==> config.mk <==
export PLATFORM = asap7
export DESIGN_NAME = nucleotide_packer
export DESIGN_NICKNAME = d
export VERILOG_FILES = /design/src/rtl/nucleotide_packer.sv
export SDC_FILE = /design/constraint.sdc
export NUM_CORES = 2
export LEC_CHECK = 0
export BUFFER_PORTS_ARGS = -buffer_cell BUFx2_ASAP7_75t_R
export CAP_MARGIN = 0
export CORE_ASPECT_RATIO = 1.2
export CORE_MARGIN = 0.75
export CORE_UTILIZATION = 55
export CORNER = WC
export CTS_CLUSTER_DIAMETER = 15
export DETAILED_ROUTE_END_ITERATION = 8
export PLACE_DENSITY = 0.86
export SYNTH_ARGS = -nofsm -noshare
export SYNTH_HDL_FRONTEND = slang
export SYNTH_SLANG_ARGS = --single-unit
export TNS_END_PERCENT = 1
==> constraint.sdc <==
# times in ps, capacitances in fF
create_clock -name clk -period 566 [get_ports clk]
set_input_delay 56.6 -clock clk [delete_from_list [all_inputs] [get_ports clk]]
set_output_delay 56.6 -clock clk [all_outputs]
set_load 0.5 [all_outputs]
==> src/rtl/nucleotide_packer.sv <==
// Packs a stream of 2-bit nucleotide codes into 512-bit words, base 0 in the MSBs.
// Define PACKER_SKID_EN to add a one-word hold register behind the output.
module nucleotide_packer (
    input  logic         clk,
    input  logic         rst,
    input  logic         inValid,
    input  logic [1:0]   inBase,
    input  logic         inLast,
    output logic         inReady,
    output logic         outValid,
    input  logic         outReady,
    output logic [511:0] outData,
    output logic [8:0]   outCount,
    output logic         outLast
);
    logic [511:0] acc;
    logic [511:0] word;
    logic [7:0]   cnt;
    logic [8:0]   pos;
    logic [8:0]   word_count;
    logic         accept;
    logic         complete;
    logic         out_fire;

    // Current word with the incoming base merged at its slot.
    always_comb begin
        pos  = 9'd511 - {cnt, 1'b0};
        word = acc;
        word[pos -: 2] = inBase;
    end

    assign word_count = {1'b0, cnt} + 9'd1;
    assign accept     = inValid & inReady;
    assign complete   = accept & (inLast | (cnt == 8'hFF));
    assign out_fire   = outValid & outReady;

    always_ff @(posedge clk or negedge rst) begin
        if (!rst) begin
            acc <= '0;
            cnt <= '0;
        end else if (complete) begin
            acc <= '0;
            cnt <= '0;
        end else if (accept) begin
            acc <= word;
            cnt <= cnt + 8'd1;
        end
    end

`ifdef PACKER_SKID_EN
    logic [511:0] hold_data;
    logic [8:0]   hold_count;
    logic         hold_last;
    logic         hold_valid;

    assign inReady = rst & ~hold_valid;

    // A completing base is never accepted while the hold slot is full,
    // so the hold-to-output move and a new completion cannot collide.
    always_ff @(posedge clk or negedge rst) begin
        if (!rst) begin
            outValid   <= 1'b0;
            outData    <= '0;
            outCount   <= '0;
            outLast    <= 1'b0;
            hold_valid <= 1'b0;
            hold_data  <= '0;
            hold_count <= '0;
            hold_last  <= 1'b0;
        end else if (out_fire) begin
            if (hold_valid) begin
                outData    <= hold_data;
                outCount   <= hold_count;
                outLast    <= hold_last;
                hold_valid <= 1'b0;
            end else if (complete) begin
                outData  <= word;
                outCount <= word_count;
                outLast  <= inLast;
            end else begin
                outValid <= 1'b0;
            end
        end else if (complete) begin
            if (outValid) begin
                hold_data  <= word;
                hold_count <= word_count;
                hold_last  <= inLast;
                hold_valid <= 1'b1;
            end else begin
                outData  <= word;
                outCount <= word_count;
                outLast  <= inLast;
                outValid <= 1'b1;
            end
        end
    end
`else
    assign inReady = rst & ~outValid;

    always_ff @(posedge clk or negedge rst) begin
        if (!rst) begin
            outValid <= 1'b0;
            outData  <= '0;
            outCount <= '0;
            outLast  <= 1'b0;
        end else if (complete) begin
            outData  <= word;
            outCount <= word_count;
            outLast  <= inLast;
            outValid <= 1'b1;
        end else if (out_fire) begin
            outValid <= 1'b0;
        end
    end
`endif

endmodule
==> out/metrics.cfg <==
[run_status]
status = finished, final reports clean

[place]
dp_hpwl_um = 16100
gp_congestion = 0.603
portBuffers = 530

[sta]
grt_setup_unrepaired = false
hold_slack_ps = 6.60
finalCriticalPeriod_ps = 560
finalSetupTns_ps = 0
skew_ps = 17.3
maxSlewHeadroom_pct = 3.26
fmax_ghz = 1.79
setup_violations = 0
final-hold-violation-count = 0
worst_pin_slew_ps = 310
drv_slew = 0
post-route-period-util_pct = 98.9

[yosys]
synthArstFlopShare_pct = 100
ys_seq_area_share_pct = 42.7
synth.distinct_cells = 37
yosysMostFrequentCell = DFFASRHQNx1
synth_top_area_share_pct = 42.7
post_synth.cell_area_avg_um2 = 0.150
synth.area.top_cells = DFFASRHQNx1, OA31x2, OAI21x1, AO221x1, BUFx2
syn-cell-area_um2 = 926
ys.flop_type = DFFASRHQNx1
ys_warn_count = 1
yosysTopAreaCell = DFFASRHQNx1
ys_top_cells_by_count = DFFASRHQNx1, INVx1, BUFx2
ys_seq_elements = 1043
syn_inst = 6153

[final_layout]
utilization_pct = 60.7
nFillCells = 7268
fin_nets = 7297
diodes = 0
drive_gt1_share_pct = 23.7
area_growth_pct = 9.91

[clock_network]
cts_root_buffer = BUFx16f
cts_tree = built
clk_pin_slew_ps = 24
insertion_delay_ps = 136
clockBufferDepth = 3
cts.sinks = 1043
cts_inserted_buffers = 56
htreeDepth = 2

[worst_setup_path]
r2r_cells = 7
cp_common_cell = BUFx3
crit_required_ps = 661
crit_type = flip-flop to flip-flop
crit_path_cell_trace = BUFx3 > NOR2x1 > BUFx2 > AND2x2 > BUFx3 > AND3x1 > OA31x2
cp_slowest_cell = DFFASRHQNx1
critPathCaptureType = flip-flop
arrival_ps = 655
slowest_delay_ps = 102
cp_max_fo = 18
cp-start-kind = flip-flop

[floorplanning]
design.core.area_um2 = 1680
dieWidth_um = 39.0
die_area_um2 = 1810
dieHeight_um = 46.4
start_util_pct = 55.2
ioPinCount = 531
num_rows = 166

[grt]
grt_max_degree = 89
grtUsagem3_pct = 30.2
track_usage_pct = 14.8
grtUsagem2_pct = 33.9
grt_pass1_wl_um = 34700
use_m4_pct = 5.99
overflow = 0
top_usage_layer = M2
grt_pass1_vias = 60211

[power_and_ir_drop]
vdd_ir_drop_max_mv = 3.70
powerDensity_nw_per_um2 = 4250
p_leak_uw = 9.78

[drt]
vias = 68313
wl_per_cell_um = 3.00
postRouteAntennaNets = 0
avgViaCountPerCell = 8.81
routed_wl_um = 23300
drc = 0
drtIter0Drc = 2132
drt_pass1_iterations = 5

[run]
maxCapViolCount = 0

[worst_hold_path]
hold_class = primary input to asynchronous set/reset pin

==> power breakdown <==
group / total [uW] / leakage (uW) / switching (uW) / internal, uW
combinational: 1120 / 6.90 / 572 / 540
clock: 1520 / 0.663 / 620 / 895
sequential: 1690 / 2.22 / 193 / 1500
total: 4330 / 9.78 / 1380 / 2930
==> cells in the final DEF, fill, tap and decap left out, types with 354 or more instances in the layout <==
master,netlist,final
DFFASRHQNx1,1043,1043
TIEHIx1,1,1043
INVx1,988,985
BUFx2,686,676
OAI21x1,500,500
OA31x2,499,499
AND3x1,454,453
AND4x1,396,396
AOI21x1,354,354
AO221x1,354,354
==> cell type report <==
| type | count | area, um2 | share of cell area [%] |
|---|---|---|---|
| clock buffers | 86 | 28.4 | 2.79 |
| clock inverters | 17 | 3.00 | 0.295 |
| inverters | 988 | 43.3 | 4.25 |
| multi-input cells | 3261 | 413 | 40.6 |
| flip-flops and latches | 1043 | 395 | 38.9 |
| well taps | 416 | 12.1 | 1.19 |
| tie cells | 1043 | 45.6 | 4.48 |
| repair buffers | 897 | 76.3 | 7.49 |
==> layer usage <==
metal	routed length [um]	part of all wire [%]
M2	6580	28
M3	11600	50
M4	4380	19
M5	716	3.1
M6	5	0.021
M7	0	0
==> worst paths after layout <==
check	start	end	slack, ps
setup / recovery	cnt[2]	outData[131]	6
hold / removal	rst	outData[114]	7
setup reg to reg	cnt[2]	outData[131]	6
hold reg to reg	outCount[7]	outCount[7]	84
max in group asynchronous	rst	acc[334]	111
min in group clk	inLast	cnt[5]	20
==> state kept, by name (all words and copies together), names as in the netlist <==
signal,count
outData,512
outLast,1
cnt,8
outCount,9
acc,512
outValid,1
==> what timing repair did <==
action,in CTS,in global routing
resized for setup,0,3
endpoints found under the setup margin,0,23
setup buffers,0,0
hold buffers,8,0
endpoints found under the hold margin,84,0
==> through the flow <==
stage	total power [uW]	setup slack, ps	instance area (um2)	std cells
2_1_floorplan	2430	50.0	971	7195
3_3_place_gp	2810	41.5	985	7640
3_5_place_dp	2830	31.7	985	7640
4_1_cts	4320	13.6	1020	7751
5_1_grt	4440	6.95	1020	7751
6_report	4330	6.24	1020	7751
==> cell families (layout without fill, tap and decap cells) <==
group,count (synthesis),count (layout),share of synthesized area [%]
AO/OA/AOI/OAI,2037,2037,32.2
buffers and inverters,1848,1988,12.6
AND/OR/NAND/NOR,1222,1222,12.5
flip-flops,1043,1043,42.7
XOR/XNOR,2,2,0.0346
other,1,1043,0.00472
==> worst max-delay path: cells and delay by family (launching register included) <==
family / cells / cell delay [ps]
buffers and inverters: 3 / 201
and+or+nand+nor: 3 / 171
DFF: 1 / 102
AOI/OAI and AO/OA: 1 / 40
(Power assumes the default switching activity.)
